The PDK used here is IHP SG13G2 with a modified .lib file: the timing, capacitance and power values were changed, while the .lef, .gds and wire RC files are unchanged. All results below are for the modified .lib, and differ from what the original PDK gives.

**src/rtl/uart_tx_sched.sv**
```systemverilog
// uart_tx_sched: round-robin byte scheduler and sole writer of the UART control register
module uart_tx_sched #(
    parameter int         NUM_REQ       = 4,
    parameter int         TX_BUSY_BIT   = 0,
    parameter int         START_TIMEOUT = 1024,
    parameter logic [9:0] CFG_DEFAULT   = 10'h1C3
) (
    input  logic                       clk,
    input  logic                       srst,
    input  logic [NUM_REQ-1:0]         req_valid,
    input  logic [NUM_REQ*8-1:0]       req_data,
    output logic [NUM_REQ-1:0]         req_ready,
    input  logic                       cfg_valid,
    input  logic [9:0]                 cfg_data,
    output logic                       cfg_ready,
    output logic                       ctl_reg_we,
    output logic [18:0]                ctl_reg_wdata,
    output logic [18:0]                ctl_reg_wmask,
    input  logic [11:0]                st_reg_rdata,
    output logic                       done,
    output logic [$clog2(NUM_REQ)-1:0] done_id,
    output logic                       err_timeout,
    input  logic                       err_clr,
    output logic                       busy
);
    localparam int IW = $clog2(NUM_REQ);

    typedef enum logic [2:0] {IDLE, CFG, LOAD, WAIT_BUSY, WAIT_DONE, CLEAR} state_t;

    state_t        state, nxt;
    logic [IW-1:0] last_grant, cur_id, gnt, idx;
    logic          gnt_any, tx_busy, timeout, unused_ok;
    logic [9:0]    shadow;
    logic [15:0]   cnt;

    assign tx_busy   = st_reg_rdata[TX_BUSY_BIT];
    assign unused_ok = ^st_reg_rdata;
    assign busy      = state != IDLE;
    assign timeout   = state == WAIT_BUSY && !tx_busy && cnt == 16'(START_TIMEOUT - 1);

    // Round-robin search starting just after the last winner; the nearest valid requester wins
    always_comb begin
        gnt_any = 1'b0;
        gnt     = '0;
        idx     = '0;
        for (int k = NUM_REQ; k >= 1; k--) begin
            idx = IW'((int'(last_grant) + k) % NUM_REQ);
            if (req_valid[idx]) begin
                gnt_any = 1'b1;
                gnt     = idx;
            end
        end
    end

    // Next state and handshakes; config always beats byte requests in IDLE
    always_comb begin
        nxt       = state;
        cfg_ready = 1'b0;
        req_ready = '0;
        case (state)
            IDLE: begin
                if (cfg_valid) begin
                    cfg_ready = 1'b1;
                    nxt       = CFG;
                end else if (gnt_any) begin
                    req_ready = NUM_REQ'(1) << gnt;
                    nxt       = LOAD;
                end
            end
            CFG:       nxt = IDLE;
            LOAD:      nxt = WAIT_BUSY;
            WAIT_BUSY: nxt = tx_busy ? WAIT_DONE : (timeout ? CLEAR : WAIT_BUSY);
            WAIT_DONE: nxt = tx_busy ? WAIT_DONE : CLEAR;
            CLEAR:     nxt = IDLE;
            default:   nxt = IDLE;
        endcase
    end

    // State register
    always_ff @(posedge clk) begin
        if (srst) state <= IDLE;
        else      state <= nxt;
    end

    // Register the write port from the next state so the strobe lines up with CFG/LOAD/CLEAR
    always_ff @(posedge clk) begin
        if (srst) begin
            shadow        <= CFG_DEFAULT;
            last_grant    <= IW'(NUM_REQ - 1);
            cur_id        <= '0;
            cnt           <= '0;
            ctl_reg_we    <= 1'b0;
            ctl_reg_wdata <= '0;
            ctl_reg_wmask <= '0;
            done          <= 1'b0;
            done_id       <= '0;
            err_timeout   <= 1'b0;
        end else begin
            ctl_reg_we    <= nxt inside {CFG, LOAD, CLEAR};
            ctl_reg_wdata <= '0;
            ctl_reg_wmask <= '0;
            done          <= nxt == CLEAR;
            cnt           <= state == WAIT_BUSY ? cnt + 16'd1 : 16'd0;
            err_timeout   <= timeout | (err_timeout & ~err_clr);
            if (cfg_ready) begin
                shadow        <= cfg_data;
                ctl_reg_wdata <= {9'h0, cfg_data};
                ctl_reg_wmask <= 19'h003FF;
            end
            if (|req_ready) begin
                cur_id        <= gnt;
                last_grant    <= gnt;
                ctl_reg_wdata <= {req_data[{gnt, 3'b000} +: 8], 1'b1, shadow[9:1], 1'b1};
                ctl_reg_wmask <= 19'h7FC01;
            end
            if (nxt == CLEAR) begin
                ctl_reg_wmask <= 19'h00400;
                done_id       <= cur_id;
            end
        end
    end
endmodule
```
**config.mk**
```make
export PLATFORM = ihp-sg13g2
export DESIGN_NAME = uart_tx_sched
export DESIGN_NICKNAME = d
export VERILOG_FILES = /design/src/rtl/uart_tx_sched.sv
export SDC_FILE = /design/constraint.sdc
export NUM_CORES = 1
export LEC_CHECK = 0
export BUFFER_PORTS_ARGS = -buffer_cell sg13g2_buf_4
export CORE_ASPECT_RATIO = 1.2
export CORE_MARGIN = 17
export CORE_UTILIZATION = 50
export CTS_CLUSTER_SIZE = 4
export DETAILED_ROUTE_END_ITERATION = 12
export LIB_FILES = /design/modified/sg13g2_stdcell_typ_1p20V_25C.lib
export PLACE_DENSITY = 0.85
export SLEW_MARGIN = 20
export SYNTH_ARGS = -nofsm -noshare
export SYNTH_HDL_FRONTEND = slang
export SYNTH_SLANG_ARGS = --single-unit
```
**constraint.sdc**
```tcl
create_clock -name clk -period 2.9 [get_ports clk]
set_input_delay 0 -clock clk [delete_from_list [all_inputs] [get_ports clk]]
set_output_delay 0 -clock clk [all_outputs]
set_load 0.02 [all_outputs]
```
**ihp-sg13g2_excerpts/config.mk**
```make
# Some lines of ihp-sg13g2/config.mk
# The design's config.mk overrides what is set with ?=.
export DONT_USE_CELLS += \
sg13g2_lgcp_1 \
sg13g2_sighold \
sg13g2_slgcp_1 \
sg13g2_dfrbp_2
export CORE_MARGIN ?= 17.5
export PLACE_DENSITY ?= 0.65
export MIN_ROUTING_LAYER    ?= Metal2
export MAX_ROUTING_LAYER    ?= Metal5
```
**ihp-sg13g2_excerpts/tech.lef**
```lef
# Some lines of ihp-sg13g2/lef/sg13g2_tech.lef
LAYER Metal2
  TYPE ROUTING ;
  DIRECTION VERTICAL ;
  PITCH 0.48 ;
  WIDTH 0.20 ;
END Metal2
LAYER Metal3
  TYPE ROUTING ;
  DIRECTION HORIZONTAL ;
  PITCH 0.42 ;
  WIDTH 0.20 ;
END Metal3
LAYER Metal4
  TYPE ROUTING ;
  DIRECTION VERTICAL ;
  PITCH 0.48 ;
  WIDTH 0.20 ;
END Metal4
LAYER Metal5
  TYPE ROUTING ;
  DIRECTION HORIZONTAL ;
  PITCH 0.42 ;
  WIDTH 0.20 ;
END Metal5
# Some lines of ihp-sg13g2/lef/sg13g2_stdcell.lef
SITE CoreSite
  CLASS CORE ;
  SIZE 0.48 BY 3.78 ;
END CoreSite
```
**ihp-sg13g2_excerpts/setRC.tcl**
```tcl
# Some lines of ihp-sg13g2/setRC.tcl
# kohm/um and pF/um, for estimates until the routed wires are extracted.
set_layer_rc -layer Metal2 -resistance 2.53519E-03 -capacitance 1.69121E-04
set_layer_rc -layer Metal3 -resistance 1.54329E-03 -capacitance 1.82832E-04
set_layer_rc -layer Metal4 -resistance 6.31424E-04 -capacitance 1.66454E-04
set_layer_rc -layer Metal5 -resistance 6.84051E-04 -capacitance 8.57431E-05
set_wire_rc -signal -resistance 2.07259E-03 -capacitance 1.73072E-04
set_wire_rc -clock -resistance 2.48603E-03 -capacitance 1.44812E-04
```
**ihp-sg13g2_excerpts/modified/cells.lib**
```liberty
/* modified .lib: these are not the original PDK's values */
/* Excerpt of the modified library that the flow read. It holds, for a selection of cell families,
   the type with the most instances after synthesis of run 1. Some cells of the worst setup path
   after synthesis of run 1 are included. Some of that path's arcs have their delay table, with only
   the index points near the path's slews and loads. Of an arc's conditions, only those that set its
   delay on the path are kept. Further tables are examples, with their first few index points only.
   Other cells, attributes and tables are omitted. */
/* /design/modified/sg13g2_stdcell_typ_1p20V_25C.lib (modified) */
library (sg13g2_stdcell_typ_1p20V_25C) {
  delay_model : table_lookup;
  capacitive_load_unit (1,pf);
  leakage_power_unit : "1pW";
  time_unit : "1ns";
  voltage_unit : "1V";
  nom_voltage : 1.2;
  power_lut_template (POWER_7x7ds1) {
    variable_1 : input_transition_time;
    variable_2 : total_output_net_capacitance;
  }
  lu_table_template (TIMING_DELAY_7x7ds1) {
    variable_1 : input_net_transition;
    variable_2 : total_output_net_capacitance;
  }
  power_lut_template (passive_POWER_7x1ds1) {
    variable_1 : input_transition_time;
  }
  cell (sg13g2_a21oi_1) {
    area : 9.072;
    cell_leakage_power : 82.4234;
    pin (Y) {
      direction : "output";
      function : "!((A1*A2)+B1)";
    }
    pin (A1) {
      direction : "input";
      capacitance : 0.00244128;
      rise_capacitance : 0.0024186;
      fall_capacitance : 0.00246396;
    }
    pin (A2) {
      direction : "input";
      capacitance : 0.00247009;
      rise_capacitance : 0.00250761;
      fall_capacitance : 0.00243256;
    }
    pin (B1) {
      direction : "input";
      capacitance : 0.00233141;
      rise_capacitance : 0.00238853;
      fall_capacitance : 0.00227431;
    }
  }
  cell (sg13g2_a221oi_1) {
    area : 14.5152;
    pin (Y) {
      direction : "output";
      function : "!((A1*A2)+(B1*B2)+C1)";
      timing () {
        related_pin : "B1";
        timing_sense : negative_unate;
        timing_type : combinational;
        when : "(A1 * !A2 * B2 * !C1)";
        cell_fall (TIMING_DELAY_7x7ds1) {
          index_1 ("0.174, 0.3294");
          index_2 ("0.001, 0.0234");
          values ( \
            "0.13818, 0.312712", \
            "0.177885, 0.397211" \
          );
        }
      }
    }
    pin (A1) {
      direction : "input";
      capacitance : 0.00240291;
      rise_capacitance : 0.00238241;
      fall_capacitance : 0.0024234;
    }
    pin (A2) {
      direction : "input";
      capacitance : 0.002432;
      rise_capacitance : 0.00247112;
      fall_capacitance : 0.00239289;
    }
    pin (B1) {
      direction : "input";
      capacitance : 0.00236887;
      rise_capacitance : 0.00236213;
      fall_capacitance : 0.00237561;
    }
    pin (B2) {
      direction : "input";
      capacitance : 0.00244668;
      rise_capacitance : 0.00249905;
      fall_capacitance : 0.00239431;
    }
    pin (C1) {
      direction : "input";
      capacitance : 0.00231328;
      rise_capacitance : 0.00237603;
      fall_capacitance : 0.00225053;
    }
  }
  cell (sg13g2_and2_1) {
    area : 9.072;
    cell_leakage_power : 90.8226;
    pin (X) {
      direction : "output";
      function : "(A*B)";
      timing () {
        related_pin : "A";
        timing_sense : positive_unate;
        timing_type : combinational;
        cell_rise (TIMING_DELAY_7x7ds1) {
          index_1 ("0.0186, 0.0966, 0.174");
          index_2 ("0.001, 0.0234");
          values ( \
            "0.0981203, 0.199921", \
            "0.145761, 0.249003", \
            "0.177024, 0.281489" \
          );
        }
      }
    }
    pin (A) {
      direction : "input";
      capacitance : 0.00310192;
      rise_capacitance : 0.00310413;
      fall_capacitance : 0.0030997;
    }
    pin (B) {
      direction : "input";
      capacitance : 0.00309407;
      rise_capacitance : 0.00315919;
      fall_capacitance : 0.00302894;
    }
  }
  cell (sg13g2_buf_1) {
    area : 7.2576;
    cell_leakage_power : 77.2219;
    pin (X) {
      direction : "output";
      function : "A";
      timing () {
        related_pin : "A";
        timing_sense : positive_unate;
        timing_type : combinational;
        cell_rise (TIMING_DELAY_7x7ds1) {
          index_1 ("0.0186, 0.0966");
          index_2 ("0.001, 0.0234, 0.039");
          values ( \
            "0.0735573, 0.170666, 0.235159", \
            "0.122802, 0.220857, 0.285455" \
          );
        }
      }
    }
    pin (A) {
      direction : "input";
      capacitance : 0.00230866;
      rise_capacitance : 0.00233858;
      fall_capacitance : 0.00227873;
    }
  }
  cell (sg13g2_dfrbpq_1) {
    area : 48.9888;
    cell_leakage_power : 250.153;
    pin (Q) {
      direction : "output";
      function : "IQ";
      timing () {
        related_pin : "CLK";
        timing_sense : non_unate;
        timing_type : rising_edge;
        cell_rise (TIMING_DELAY_7x7ds1) {
          index_1 ("0.0186, 0.0966");
          index_2 ("0.001, 0.0234, 0.039");
          values ( \
            "0.186011, 0.263652, 0.315198", \
            "0.230721, 0.309045, 0.360729" \
          );
        }
      }
    }
    pin (CLK) {
      direction : "input";
      capacitance : 0.00235423;
      rise_capacitance : 0.00252395;
      fall_capacitance : 0.00215622;
      internal_power () {
        rise_power (passive_POWER_7x1ds1) {
          index_1 ("0.0186, 0.0966");
          values ( \
            "0.0164597, 0.0158841" \
          );
        }
      }
    }
    pin (D) {
      direction : "input";
      capacitance : 0.00120668;
      rise_capacitance : 0.0011981;
      fall_capacitance : 0.00121526;
    }
    pin (RESET_B) {
      direction : "input";
      capacitance : 0.00432366;
      rise_capacitance : 0.0043321;
      fall_capacitance : 0.00431662;
    }
    ff (IQ,IQN) {
      clear : "RESET_B'";
      clocked_on : "CLK";
      next_state : "D";
    }
  }
  cell (sg13g2_inv_1) {
    area : 5.4432;
    cell_leakage_power : 29.6115;
    pin (Y) {
      direction : "output";
      function : "!(A)";
      timing () {
        related_pin : "A";
        timing_sense : negative_unate;
        timing_type : combinational;
        cell_rise (TIMING_DELAY_7x7ds1) {
          index_1 ("0.0186, 0.0966");
          index_2 ("0.001, 0.0234, 0.039");
          values ( \
            "0.0335205, 0.138382, 0.208863", \
            "0.0649284, 0.207628, 0.280917" \
          );
        }
      }
    }
    pin (A) {
      direction : "input";
      capacitance : 0.0028101;
      rise_capacitance : 0.00286082;
      fall_capacitance : 0.0027594;
    }
  }
  cell (sg13g2_mux4_1) {
    area : 38.1024;
    cell_leakage_power : 371.98;
    pin (X) {
      direction : "output";
      function : "(A0*(!S0*!S1))+(A1*(S0*!S1))+(A2*(!S0*S1))+(A3*(S0*S1))";
      timing () {
        related_pin : "A0";
        timing_sense : positive_unate;
        timing_type : combinational;
        cell_rise (TIMING_DELAY_7x7ds1) {
          index_1 ("0.0186, 0.0966, 0.174");
          index_2 ("0.001, 0.0234, 0.039");
          values ( \
            "0.138868, 0.219347, 0.264763", \
            "0.17215, 0.252766, 0.298199", \
            "0.199983, 0.281556, 0.327011" \
          );
        }
      }
      internal_power () {
        related_pin : "S1";
        rise_power (POWER_7x7ds1) {
          index_1 ("0.0186, 0.0966");
          index_2 ("0.001, 0.0234");
          values ( \
            "0.0105598, 0.0109847", \
            "0.0109764, 0.011491" \
          );
        }
      }
    }
    pin (A0) {
      direction : "input";
      capacitance : 0.00244851;
      rise_capacitance : 0.00248677;
      fall_capacitance : 0.00241025;
    }
    pin (A1) {
      direction : "input";
      capacitance : 0.00242857;
      rise_capacitance : 0.00246448;
      fall_capacitance : 0.00239267;
    }
    pin (A2) {
      direction : "input";
      capacitance : 0.00244732;
      rise_capacitance : 0.00248406;
      fall_capacitance : 0.00241058;
    }
    pin (A3) {
      direction : "input";
      capacitance : 0.00250167;
      rise_capacitance : 0.00253738;
      fall_capacitance : 0.00246595;
    }
    pin (S0) {
      direction : "input";
      capacitance : 0.00725893;
      rise_capacitance : 0.00865098;
      fall_capacitance : 0.00586687;
    }
    pin (S1) {
      direction : "input";
      capacitance : 0.00441588;
      rise_capacitance : 0.0044645;
      fall_capacitance : 0.00436726;
    }
  }
  cell (sg13g2_nand2_1) {
    area : 7.2576;
    cell_leakage_power : 59.3093;
    pin (Y) {
      direction : "output";
      function : "!(A*B)";
    }
    pin (A) {
      direction : "input";
      capacitance : 0.00279935;
      rise_capacitance : 0.00283981;
      fall_capacitance : 0.00275889;
    }
    pin (B) {
      direction : "input";
      capacitance : 0.00288878;
      rise_capacitance : 0.00300315;
      fall_capacitance : 0.00277439;
    }
  }
  cell (sg13g2_nand2b_1) {
    area : 9.072;
    pin (Y) {
      direction : "output";
      function : "!(!A_N*B)";
      timing () {
        related_pin : "B";
        timing_sense : negative_unate;
        timing_type : combinational;
        cell_rise (TIMING_DELAY_7x7ds1) {
          index_1 ("0.0186, 0.0966, 0.174, 0.3294");
          index_2 ("0.001, 0.0234");
          values ( \
            "0.0423739, 0.146589", \
            "0.0847895, 0.216801", \
            "0.107201, 0.272936", \
            "0.137144, 0.360933" \
          );
        }
      }
    }
    pin (A_N) {
      direction : "input";
      capacitance : 0.00217491;
      rise_capacitance : 0.00220394;
      fall_capacitance : 0.00214589;
    }
    pin (B) {
      direction : "input";
      capacitance : 0.00293461;
      rise_capacitance : 0.0030494;
      fall_capacitance : 0.00281983;
    }
  }
  cell (sg13g2_nand4_1) {
    area : 10.8864;
    pin (Y) {
      direction : "output";
      function : "!(A*B*C*D)";
      timing () {
        related_pin : "B";
        timing_sense : negative_unate;
        timing_type : combinational;
        cell_fall (TIMING_DELAY_7x7ds1) {
          index_1 ("0.0186, 0.0966");
          index_2 ("0.001, 0.0234");
          values ( \
            "0.115382, 0.403701", \
            "0.157309, 0.455585" \
          );
        }
      }
    }
    pin (A) {
      direction : "input";
      capacitance : 0.0027849;
      rise_capacitance : 0.0028154;
      fall_capacitance : 0.00275439;
    }
    pin (B) {
      direction : "input";
      capacitance : 0.00292003;
      rise_capacitance : 0.00301377;
      fall_capacitance : 0.00282628;
    }
    pin (C) {
      direction : "input";
      capacitance : 0.0029382;
      rise_capacitance : 0.00304427;
      fall_capacitance : 0.00283213;
    }
    pin (D) {
      direction : "input";
      capacitance : 0.00290936;
      rise_capacitance : 0.00302763;
      fall_capacitance : 0.0027911;
    }
  }
  cell (sg13g2_nor2_1) {
    area : 7.2576;
    cell_leakage_power : 50.5833;
    pin (Y) {
      direction : "output";
      function : "!(A+B)";
      internal_power () {
        related_pin : "B";
        rise_power (POWER_7x7ds1) {
          index_1 ("0.0186, 0.0966");
          index_2 ("0.001, 0.0234");
          values ( \
            "0.00300584, 0.00356805", \
            "0.00289359, 0.00322721" \
          );
        }
      }
    }
    pin (A) {
      direction : "input";
      capacitance : 0.00297987;
      rise_capacitance : 0.00295194;
      fall_capacitance : 0.0030078;
    }
    pin (B) {
      direction : "input";
      capacitance : 0.00286068;
      rise_capacitance : 0.00293291;
      fall_capacitance : 0.00278843;
    }
  }
  cell (sg13g2_nor3_2) {
    area : 16.3296;
    pin (Y) {
      direction : "output";
      function : "!(A+B+C)";
      timing () {
        related_pin : "A";
        timing_sense : negative_unate;
        timing_type : combinational;
        cell_rise (TIMING_DELAY_7x7ds1) {
          index_1 ("0.3294, 0.6408");
          index_2 ("0.001, 0.0468, 0.078");
          values ( \
            "0.222362, 0.627649, 0.870019", \
            "0.257986, 0.740738, 1.00122" \
          );
        }
      }
    }
    pin (A) {
      direction : "input";
      capacitance : 0.0056445;
      rise_capacitance : 0.00558003;
      fall_capacitance : 0.00570896;
    }
    pin (B) {
      direction : "input";
      capacitance : 0.00563676;
      rise_capacitance : 0.00563515;
      fall_capacitance : 0.00563837;
    }
    pin (C) {
      direction : "input";
      capacitance : 0.00546041;
      rise_capacitance : 0.00562829;
      fall_capacitance : 0.00529253;
    }
  }
  cell (sg13g2_o21ai_1) {
    area : 9.072;
    cell_leakage_power : 60.7872;
    pin (Y) {
      direction : "output";
      function : "!((A1+A2)*B1)";
      timing () {
        related_pin : "A1";
        timing_sense : negative_unate;
        timing_type : combinational;
        cell_rise (TIMING_DELAY_7x7ds1) {
          index_1 ("0.0186, 0.0966, 0.174");
          index_2 ("0.001, 0.0234, 0.039");
          values ( \
            "0.102267, 0.342149, 0.506406", \
            "0.145883, 0.391729, 0.556418", \
            "0.174243, 0.43416, 0.599452" \
          );
        }
      }
    }
    pin (A1) {
      direction : "input";
      capacitance : 0.00296696;
      rise_capacitance : 0.00304848;
      fall_capacitance : 0.00288545;
    }
    pin (A2) {
      direction : "input";
      capacitance : 0.00293973;
      rise_capacitance : 0.00310424;
      fall_capacitance : 0.00277522;
    }
    pin (B1) {
      direction : "input";
      capacitance : 0.00282447;
      rise_capacitance : 0.00290367;
      fall_capacitance : 0.00274528;
    }
  }
  cell (sg13g2_or2_1) {
    area : 9.072;
    cell_leakage_power : 62.0433;
    pin (X) {
      direction : "output";
      function : "(A+B)";
    }
    pin (A) {
      direction : "input";
      capacitance : 0.00199969;
      rise_capacitance : 0.00199203;
      fall_capacitance : 0.00200733;
    }
    pin (B) {
      direction : "input";
      capacitance : 0.00186067;
      rise_capacitance : 0.00190266;
      fall_capacitance : 0.00181867;
    }
  }
  cell (sg13g2_or3_1) {
    area : 12.7008;
    pin (X) {
      direction : "output";
      function : "(A+B+C)";
      timing () {
        related_pin : "C";
        timing_sense : positive_unate;
        timing_type : combinational;
        cell_fall (TIMING_DELAY_7x7ds1) {
          index_1 ("0.174, 0.3294");
          index_2 ("0.001, 0.0234");
          values ( \
            "0.312294, 0.457982", \
            "0.378833, 0.528692" \
          );
        }
      }
    }
    pin (A) {
      direction : "input";
      capacitance : 0.00210133;
      rise_capacitance : 0.0021099;
      fall_capacitance : 0.00209276;
    }
    pin (B) {
      direction : "input";
      capacitance : 0.00204738;
      rise_capacitance : 0.00207715;
      fall_capacitance : 0.00201761;
    }
    pin (C) {
      direction : "input";
      capacitance : 0.00194649;
      rise_capacitance : 0.00202451;
      fall_capacitance : 0.00186849;
    }
  }
  cell (sg13g2_tiehi) {
    area : 7.2576;
    cell_leakage_power : 38.9043;
    pin (L_HI) {
      direction : "output";
      function : "1";
    }
  }
  cell (sg13g2_xor2_1) {
    area : 14.5152;
    cell_leakage_power : 166.335;
    pin (X) {
      direction : "output";
      function : "(A^B)";
      timing () {
        related_pin : "A";
        timing_sense : non_unate;
        timing_type : combinational;
        cell_rise (TIMING_DELAY_7x7ds1) {
          index_1 ("0.0186, 0.0966");
          index_2 ("0.001, 0.0234, 0.039");
          values ( \
            "0.102771, 0.333667, 0.491808", \
            "0.152844, 0.391592, 0.550247" \
          );
        }
      }
    }
    pin (A) {
      direction : "input";
      capacitance : 0.00540055;
      rise_capacitance : 0.00546483;
      fall_capacitance : 0.00533627;
    }
    pin (B) {
      direction : "input";
      capacitance : 0.00482747;
      rise_capacitance : 0.00490376;
      fall_capacitance : 0.00475118;
    }
  }
}
```
(results with the modified .lib)
Yosys cells after proc, flatten, opt, wreduce, memory -nomap -nowiden
Cells that the tools add are included.
Widths: inputs -> output; s select.

word-level totals
  output and inout port bits = 49
  ROM bits = 0
  latch bits = 0
  memories = 0
  input bits = 62
  register bits = 76
  bits in writable memories = 0

operators by class
  magnitude comparators = 4
  muxes and demuxes = 32
  reduce and logical (&&, ||, !) cells = 10
  $add $sub $neg = 5
  equality and inequality tests = 7
  shift-type cells = 2
  multipliers = 0
  bitwise operators = 4
  divide/modulo/power cells = 0

operators with widths
  cell                   number
  $mux 19                2
  $shiftx 32x6->8        1
  $mux 10                2
  $add 16x1->16 const B  1
  $eq 16x10->1 const B   1
  $lt 2x3->1 const B     4
  $mux 3                 4
  $mux 4                 3
  $pmux 3 s4             1
  $mux 1                 11
  $mux 11                1
  $eq 3x2->1 const B     3
  $bmux 1 s2             4
  $mux 2                 4
  $eq 3x3->1 const B     2
  $reduce_bool 3->1      2
  $reduce_or 6->1        1
  $add 2x1->2 const B    2
  $add 2x2->2 const B    2
  $reduce_or 2->1        2
  $reduce_or 4->1        1
  $shl 1x2->4 const A    1
  $eq 3x1->1 const B     1
  $logic_not 3->1        1
  5 further kinds        7

Depth between registers and ports, before layout
Gate-level depths: netlist of run 1.

  word-level depth = 14
  gate-level depth with buffers = 7
  gate-level depth less buffers = 5

Least setup slack after synthesis of run 1
Ideal clock, no wire load.

  path kind = register to register
  from = register cnt[1]
  to = register ctl_reg_we
  data arrival time = 1.737 ns
  required time = 2.747 ns
  cell stages (with the launch flop) = 6
  path buffers = 0
  setup slack = 1.010 ns
  setup time = 0.153 ns
  cells stage by stage = dfrbpq_1 -> nand4_1 -> nor3_2 -> a221oi_1 -> or3_1 -> nand2b_1

between the ends
  cells in the longest elaborated chain, start to end = 7

ends and longest elaborated chain
  item                                      line  text
  start: declaration                        34    logic [15:0] cnt;
  start signal: assignment                  103   cnt <= state == WAIT_BUSY ? cnt + 16'd1 : 16'd0;
  $eq 16x10->1 (*)                          39    assign timeout = state == WAIT_BUSY && !tx_busy && cnt == 16'(START_TIMEOUT - 1);
  $logic_and 1x1->1 (*)                     39
  $mux 3 (*) (2 in series)                  72    WAIT_BUSY: nxt = tx_busy ? WAIT_DONE : (timeout ? CLEAR : WAIT_BUSY);
  $pmux 3 s4 (*)                            60    case (state)
  $eq 3x1->1, or another cell as far along  99    ctl_reg_we <= nxt inside {CFG, LOAD, CLEAR};
  $reduce_bool 3->1 (*)                     99
  end signal: assignment                    99
  end: declaration                          16    output logic ctl_reg_we,

Every way passes the cells marked *; elsewhere a longest branch is shown, timed or not.
A chain may end at the register's enable or synchronous reset.

Worst setup path after layout of run 1
  from = register last_grant[0]
  to = register ctl_reg_wdata[15]

between the ends
  cells in the longest elaborated chain, start to end = 13

ends and longest elaborated chain
  item                          line  text
  start: declaration            31    logic [IW-1:0] last_grant, cur_id, gnt, idx;
  start signal: assignment      89    last_grant <= IW'(NUM_REQ - 1);
  start signal: assignment      112   last_grant <= gnt;
  $add 2x1->2                   47    idx = IW'((int'(last_grant) + k) % NUM_REQ);
  $bmux 1 s2                    48    if (req_valid[idx]) begin
  $mux 1 (implied by the code)  48
  $mux 2 (4 in series)          48
  $shl 1x2->4                   66    req_ready = NUM_REQ'(1) << gnt;
  $mux 4                        65    end else if (gnt_any) begin
  $mux 4                        62    if (cfg_valid) begin
  $mux 4                        60
  $reduce_or 4->1               110   if (|req_ready) begin
  $mux 19 (*)                   110
  end signal: assignment        107   ctl_reg_wdata <= {9'h0, cfg_data};
  end signal: assignment        113   ctl_reg_wdata <= {req_data[{gnt, 3'b000} +: 8], 1'b1, shadow[9:1], 1'b1};
  end: declaration              17    output logic [18:0] ctl_reg_wdata,

Every way passes the cells marked *; elsewhere a longest branch is shown, timed or not. The select of a mux whose other input is x is not followed.

Cells and area after synthesis of run 1, for the excerpt's cell types
instances and area
  cell              number  area (um2)
  dfrbpq_1          60      2939.3
  nor2_1            37      268.5
  nand2_1           27      196.0
  buf_1             24      174.2
  a21oi_1           22      199.6
  and2_1            11      99.8
  xor2_1            10      145.2
  nand2b_1          10      90.7
  o21ai_1           9       81.6
  inv_1             9       49.0
  mux4_1            8       304.8
  nand4_1           4       43.5
  nor3_2            2       32.7
  a221oi_1          2       29.0
  or2_1             2       18.1
  or3_1             1       12.7
  tiehi             1       7.3
  other types (11)  35      384.5
  all cells         274     5076.5

Cell delays on the worst setup path before layout of run 1
Ideal clock, no wire load.

launch
  path kind = register to register
  launch clock arrival = 0.0000 ns

arc by arc
  cell      arc     edge in and out  slew at the input (ns)  load (pF)  arc delay (ns)
  dfrbpq_1  CLK->Q  rise->rise       0.0000                  0.0138     0.2198
  nand4_1   B->Y    rise->fall       0.0791                  0.0164     0.3518
  nor3_2    A->Y    fall->rise       0.3487                  0.0192     0.3877
  a221oi_1  B1->Y   rise->fall       0.3065                  0.0145     0.2999
  or3_1     C->X    fall->fall       0.2409                  0.0084     0.3897
  nand2b_1  B->Y    fall->rise       0.1043                  0.0012     0.0882

end of the path
  data arrival time = 1.7370 ns
  required time = 2.7465 ns
  setup slack = 1.0095 ns

(results with the modified .lib)
==> impl_metrics.csv, run 1 <==
group,metric,value,unit
status,status,"finished, violations left",
status,failed_checks,"fanout limit",
floorplanning,core,9703,sq um
cts,root_buffer,"buf_4",
critical_path,required,3290,ps
flow_run,drv_cap,0,
yosys,synth_area_leaders,"dfrbpq_1 (58%), mux4_1 (6.0%), nor2_1 (5.3%)",
sta,relSlewSlack,78.03,%
drt,postRouteAntennaNets,0,
global_routing,grt_pass1_wl,18.22,mm
critical_path,path_class,"reg2reg",
yosys,yosysMostFrequentCell,"dfrbpq_1",
finish,final_nets,534,
finish,fillCellCount,352,
cts,insertion_delay,530,ps
floorplanning,initial_core_util,52.32,%
finish,diodes,0,
cts,cts_buffer_depth,2,
drt,drc,0,
cts,cts_max_level,4,
yosys,yosysUniqueCellTypes,28,
cts,cts_setup_buffers,0,
sta,worst_pin_slew,550.8,ps
drt,dr.pass1.iters,4,
critical_path,slowest_stage,"dlygate4sd3_1",
sta,clock-skew-final,5.316,ps
yosys,yosys_warnings,1,
placement,dp.cells,421,
sta,rsz0062_at_grt,"no",
global_routing,grt_max_degree,17,
sta,finalHoldViolCount,0,
floorplanning,dieArea,18190,sq um
power_and_ir_drop,power_leakage,127.2,nW
critical_path,cpPeakStageDelay,590,ps
floorplanning,die_w,126.0,um
yosys,synth_common_cells,"dfrbpq_1 (60), nor2_1 (37), nand2_1 (27), buf_1 (24), a21oi_1 (22)",
critical_path,path_cells,"nor2b_1 > nand2b_1 > a221oi_1 > buf_2 > mux4_1 > dlygate4sd3_1 > and2_1",
yosys,syn-mean-instance-area,18.53,sq um
placement,hpwl,8.493,mm
critical_path,cp_max_fo,8,
drt,drt_iter0_drc,179,
power_and_ir_drop,power.density,404.2,nW/um^2
yosys,ys_seq_area_share,57.90,%
placement,portBuffers,99,
floorplanning,die_y,144.4,um
sta,period_share,89.30,%
cts,clk_pin_slew,60,ps
critical_path,path_delay_family,"buffers and inverters",
drt,wirelength,11.94,mm
critical_path,cp.arrival,2980,ps
sta,report.final.slew_viol_count,0,
floorplanning,rows,28,
sta,finalSetupViolCount,0,
power_and_ir_drop,power,0.003155,W
sta,setup_tns,0,ps
global_routing,antenna_found_initial,0,
sta,drv_fanout,1,
drt,wire_per_inst,25.18,um
drt,vias,2491,
global_routing,track_usage,9.412,%
sta,fmax,386.2,MHz
critical_path,start_kind,"flop",
cts,cts.sinks,60,
sta,period_minus_slack,2590,ps
sta,fin_hold_ws,220.8,ps
placement,placed_area,6858,sq um
global_routing,first_global_vias,2441,
yosys,synth_top_area_cell,"dfrbpq_1",
floorplanning,ioPinCount,111,
finish,final_area,7804,sq um
worst_hold_path,hold_class,"in2reg",
critical_path,critPathBufInv,2,
finish,area_growth,53.72,%
power_and_ir_drop,vdd_ir_drop_max,6.969,mV
cts,cts_tree,"done",
floorplanning,taps,0,
yosys,synth_area,5077,sq um
global_routing,grt_overflow,0,
yosys,syn_inst,274,
yosys,synth_top_area_share,57.90,%
yosys,synth-seq-cells,60,
placement,place.gp.congestion,0.4912,
drt,vias_per_cell,5.255,
yosys,synth_ff_type,"dfrbpq_1",
finish,drive_gt1_share,25.32,%
critical_path,crit_path_end_kind,"flop",
finish,instances_no_fill,474,
cts,cts_made_buffers,17,
==> cells in the final DEF, fill, tap and decap left out, types with 2 or more instances in the layout <==
cell           instances
and2_1                11
buf_8                 16
xor2_1                10
a221oi_1               2
a22oi_1                5
dlygate4sd3_1         32
nor3_2                 2
nand2b_1              10
buf_4                100
dfrbpq_1              60
nor2_1                37
o21ai_1                9
nand4_1                4
nor2b_1                3
nand3_1                6
inv_1                  9
nand2_1               27
buf_1                 18
or2_1                  2
tiehi                 60
nor4_1                 3
nand3b_1               4
a21o_1                 2
a21oi_1               22
xnor2_1                5
mux4_1                 8
nor3_1                 3
==> state kept, by name, summed over array words and instances (netlist names) <==
name and cells:
cur_id 2, shadow 9, ctl_reg_we 1, ctl_reg_wdata 19
done 1, cnt 16, state 3, ctl_reg_wmask 4
done_id 2, err_timeout 1, last_grant 2
==> report_power, final <==
part / switching [W] / internal (W) / total, W
combinational: 0.000131 / 0.000291 / 0.000422
sequential: 0.0000165 / 0.00173 / 0.00175
clock: 0.000228 / 0.000757 / 0.000985
==> final timing paths <==
check,start,endpoint,slack [ps],cells past startpoint
worst min register to register,shadow[3],shadow[3],410,2
worst min-delay path,req_valid[2],ctl_reg_wdata[10],220,4
worst max register to register,last_grant[0],ctl_reg_wdata[15],310,7
worst max-delay path,last_grant[0],ctl_reg_wdata[15],310,7
==> worst min-delay path, delay by kind of cell <==
kind                   cells  cell delay (ps)
buffers and inverters      1              110
AND/OR/NAND/NOR            3              550
==> layout make-up <==
cell class              count  area [sq um]  share of cell area (%)
inverters                  10         56.25                  0.7208
multi-input cells         177          1882                   24.11
repair buffers            146          2070                   26.53
clock buffers              21         420.9                   5.394
tie cells                  60         435.5                   5.580
flip-flops and latches     60          2939                   37.67
==> metrics by stage <==
| step | util (%) | worst slack [ps] |
|---|---|---|
| 2_1_floorplan | - | 1010 |
| 3_3_place_gp | 70.68 | 859.3 |
| 3_5_place_dp | 70.68 | 829.6 |
| 4_1_cts | 80.40 | 291.8 |
| 5_1_grt | 80.42 | 147.1 |
| 6_report | 80.42 | 310.4 |
==> cell families (layout without fill, tap and decap cells) <==
kind of cell | count (synthesis) | count (layout) | share of synthesized area (%)
mux | 8 | 8 | 6.005
flops | 60 | 60 | 57.90
other cells | 1 | 60 | 0.1430
compound gates | 40 | 40 | 7.681
xor+xnor | 15 | 15 | 4.289
simple gates | 114 | 114 | 19.09
buf+inv | 36 | 177 | 4.897
==> what timing repair did <==
item                                    in CTS  in global routing
hold endpoints to repair                    40                  0
hold buffers                                32                  0
endpoints found under the setup margin       0                  1
resized for setup                            0                  1
==> per-layer routing <==
metal / track usage (%) / wire length [um] / vias to the layer above
Metal4: 0.5549 / 571 / 0
Metal2: 27.69 / 7401 / 1116
Metal1: - / - / 1299
Metal3: 11.30 / 3965 / 76
Metal5: 0 / 0 / -
Power figures use the tool's default switching activity.
==> run 2, diff against run 1 <==
--- a/config.mk
+++ b/config.mk
@@ -9,9 +9,9 @@
 export CORE_ASPECT_RATIO = 1.2
 export CORE_MARGIN = 17
-export CORE_UTILIZATION = 50
+export CORE_UTILIZATION = 45
 export CTS_CLUSTER_SIZE = 4
 export DETAILED_ROUTE_END_ITERATION = 12
 export LIB_FILES = /design/modified/sg13g2_stdcell_typ_1p20V_25C.lib
-export PLACE_DENSITY = 0.85
+export PLACE_DENSITY = 0.71
 export SLEW_MARGIN = 20
 export SYNTH_ARGS = -nofsm -noshare
==> constraint.sdc (replaced) <==
create_clock -name clk -period 2.9 [get_ports clk]
set_input_delay 0.58 -clock clk [delete_from_list [all_inputs] [get_ports clk]]
set_output_delay 0.58 -clock clk [all_outputs]
set_load 0.02 [all_outputs]
(results with the modified .lib)
==> run 2 against run 1 <==
  * The run still ends with fanout limit unresolved
  * Utilization fell by 13 points
  * Routed wire length shrank 17%
  * Clock skew hardly changed
  * Non-clock buffer count shrank 25
  * First-iteration DRC count decreased by 51%
  * Register-to-register slack gained 310 ps
  * Combinational power shrank 17%
  * Final cell count down 5.3%
  * Sequential power barely moved
  * Clock power fell by 2%
  * Critical endpoint is now req_ready[0]
==> impl_metrics.csv, run 2 (synthesis gave the netlist of run 1 again) <==
group,metric,value,unit
status,status,"finished, violations left",
status,failed_checks,"fanout limit",
floorplanning,ioPinCount,111,
power_and_ir_drop,power_frac_seq,57.0,%
power_and_ir_drop,power.density,417.7,nW/um^2
finish,top_regs,"ctl_reg_wdata x19, cnt x16, shadow x9",
power_and_ir_drop,vdd_ir_drop_max,5.781,mV
sta,report.final.slew_viol_count,0,
floorplanning,core,10940,sq um
sta,period_minus_slack,2665,ps
drt,wirelength,9.868,mm
finish,diodes,0,
drt,metal4_length,177,um
critical_path,required,2320,ps
sta,finalSetupViolCount,0,
finish,final_area,7336,sq um
critical_path,slowest_stage,"dfrbpq_1",
placement,portBuffers,99,
finish,final_cell_mix,"buf_4 (100), dfrbpq_1 (60), tiehi (60)",
sta,clock-skew-final,4.847,ps
power_and_ir_drop,power_leakage,183.5,nW
cts,cts.sinks,60,
finish,area_growth,44.50,%
drt,wire_per_inst,21.98,um
sta,setup_tns,0,ps
drt,top_layer,"Metal4",
sta,relSlewSlack,79.48,%
finish,seqCellArea,2939,sq um
floorplanning,taps,0,
drt,dr.pass1.iters,4,
global_routing,grt_pass1_wl,15.43,mm
cts,cts_tree,"done",
sta,finalHoldViolCount,0,
floorplanning,dieArea,19690,sq um
cts,cts_max_level,4,
cts,postCtsHoldBufs,0,
flow_run,drv_cap,0,
worst_hold_path,hold_class,"in2reg",
critical_path,cp_max_fo,7,
global_routing,grt_max_degree,17,
drt,drt_iter0_drc,88,
drt,vias_per_cell,5.080,
global_routing,grt_overflow,0,
critical_path,cpPeakStageDelay,280,ps
drt,postRouteAntennaNets,0,
finish,top_register,"ctl_reg_wdata",
power_and_ir_drop,power,0.003064,W
power_and_ir_drop,internal-power,0.002718,W
power_and_ir_drop,power_frac_clock,31.6,%
critical_path,worst-r2r-cell-count,6,
power_and_ir_drop,power.share.combinational,11.4,%
floorplanning,die_y,150.4,um
critical_path,cp.arrival,2090,ps
sta,fmax,375.2,MHz
finish,multi_input_area,1885,sq um
power_and_ir_drop,netSwitchingPower,0.0003462,W
placement,dp.cells,424,
critical_path,cpMostUsedCell,"nor2_1",
global_routing,first_global_vias,2319,
finish,mostFrequentLayoutCell,"buf_4",
finish,largest_reg_flops,19,
sta,rsz0062_at_grt,"no",
worst_hold_path,hold-path-cell-count,2,
critical_path,crit_path_end_kind,"output port",
placement,placed_area,6880,sq um
finish,final_nets,509,
critical_path,path_class,"reg2out",
global_routing,antenna_found_initial,0,
floorplanning,initial_core_util,46.40,%
power_and_ir_drop,sw_frac_of_total,11.30,%
critical_path,start_kind,"flop",
drt,drc,0,
cts,clk_pin_slew,50,ps
floorplanning,die_w,131.0,um
finish,fillCellCount,532,
cts,cts_buffer_depth,2,
global_routing,track_usage,7.302,%
drt,wl_metal2,5.764,mm
cts,cts_made_buffers,17,
floorplanning,rows,30,
placement,hpwl,8.164,mm
drt,vias,2281,
sta,worst_pin_slew,514.5,ps
sta,period_share,91.91,%
finish,instances_no_fill,449,
placement,place.gp.congestion,0.5393,
sta,drv_fanout,1,
critical_path,path_cells,"nor3_2 > nand2b_1 > nor2_1 > nand2_1 > nor2_1 > buf_4",
cts,root_buffer,"buf_4",
finish,drive_gt1_share,26.95,%
drt,wl_metal3,3.926,mm
cts,insertion_delay,520,ps
==> run 2: cell count changes in the layout (fill, tap and decap cells not counted), sizes merged <==
cell and delta:
dlygate4sd3 -32, buf +7
==> run 2: timing repair <==
item,4_1_cts,5_1_grt
resized for setup,0,1
setup endpoints to repair,0,3
setup buffers,0,4
==> run 2: per-stage QoR <==
stage | hold WS [ps] | worst slack [ps] | util, %
global route | 286.6 | 33.44 | 67.05
CTS | 292.8 | 111.8 | 66.73
global placement | 376.9 | 251.0 | 62.89
detailed placement | 386.4 | 185.3 | 62.89
floorplan | 364.6 | 175.2 | -
finish | 312.8 | 234.6 | 67.05
==> run 2: critical path: cells and delay by family (launching register included) <==
family / cells / cell delay [ps]
DFF: 1 / 280
and+or+nand+nor: 5 / 1070
buffers and inverters: 1 / 210
==> run 2: layout make-up <==
cell class / count / share of cell area, %
Clock buffer: 21 / 5.738
Tie cell: 60 / 5.936
Inverter: 10 / 0.7668
Multi-Input combinational cell: 177 / 25.70
Timing Repair Buffer: 121 / 21.79
Sequential cell: 60 / 40.07
==> run 2: final timing paths <==
path,slack (ps),endpoint,startpoint
hold / removal,310,ctl_reg_wmask[0],srst
setup / recovery,230,req_ready[0],state[0]
hold reg to reg,400,shadow[3],shadow[3]
setup reg to reg,620,ctl_reg_wdata[13],state[0]
==> run 2: layer usage <==
layer / GRT usage [%] / vias to the layer above
Metal3: 10.20 / 26
Metal2: 20.31 / 1000
Metal5: 0 / -
Metal4: 0.2738 / 0
Metal1: - / 1255
==> run 2: power by group through the flow <==
| stage | logic (W) | clock network [W] | registers [W] |
|---|---|---|---|
| after floorplan | 0.000161 | 0 | 0.00178 |
| after global placement | 0.000341 | 0 | 0.00177 |
| after detailed placement | 0.000344 | 0 | 0.00177 |
| after CTS | 0.000345 | 0.000989 | 0.00175 |
| after global routing | 0.000372 | 0.00103 | 0.00175 |
| final | 0.000349 | 0.000968 | 0.00175 |
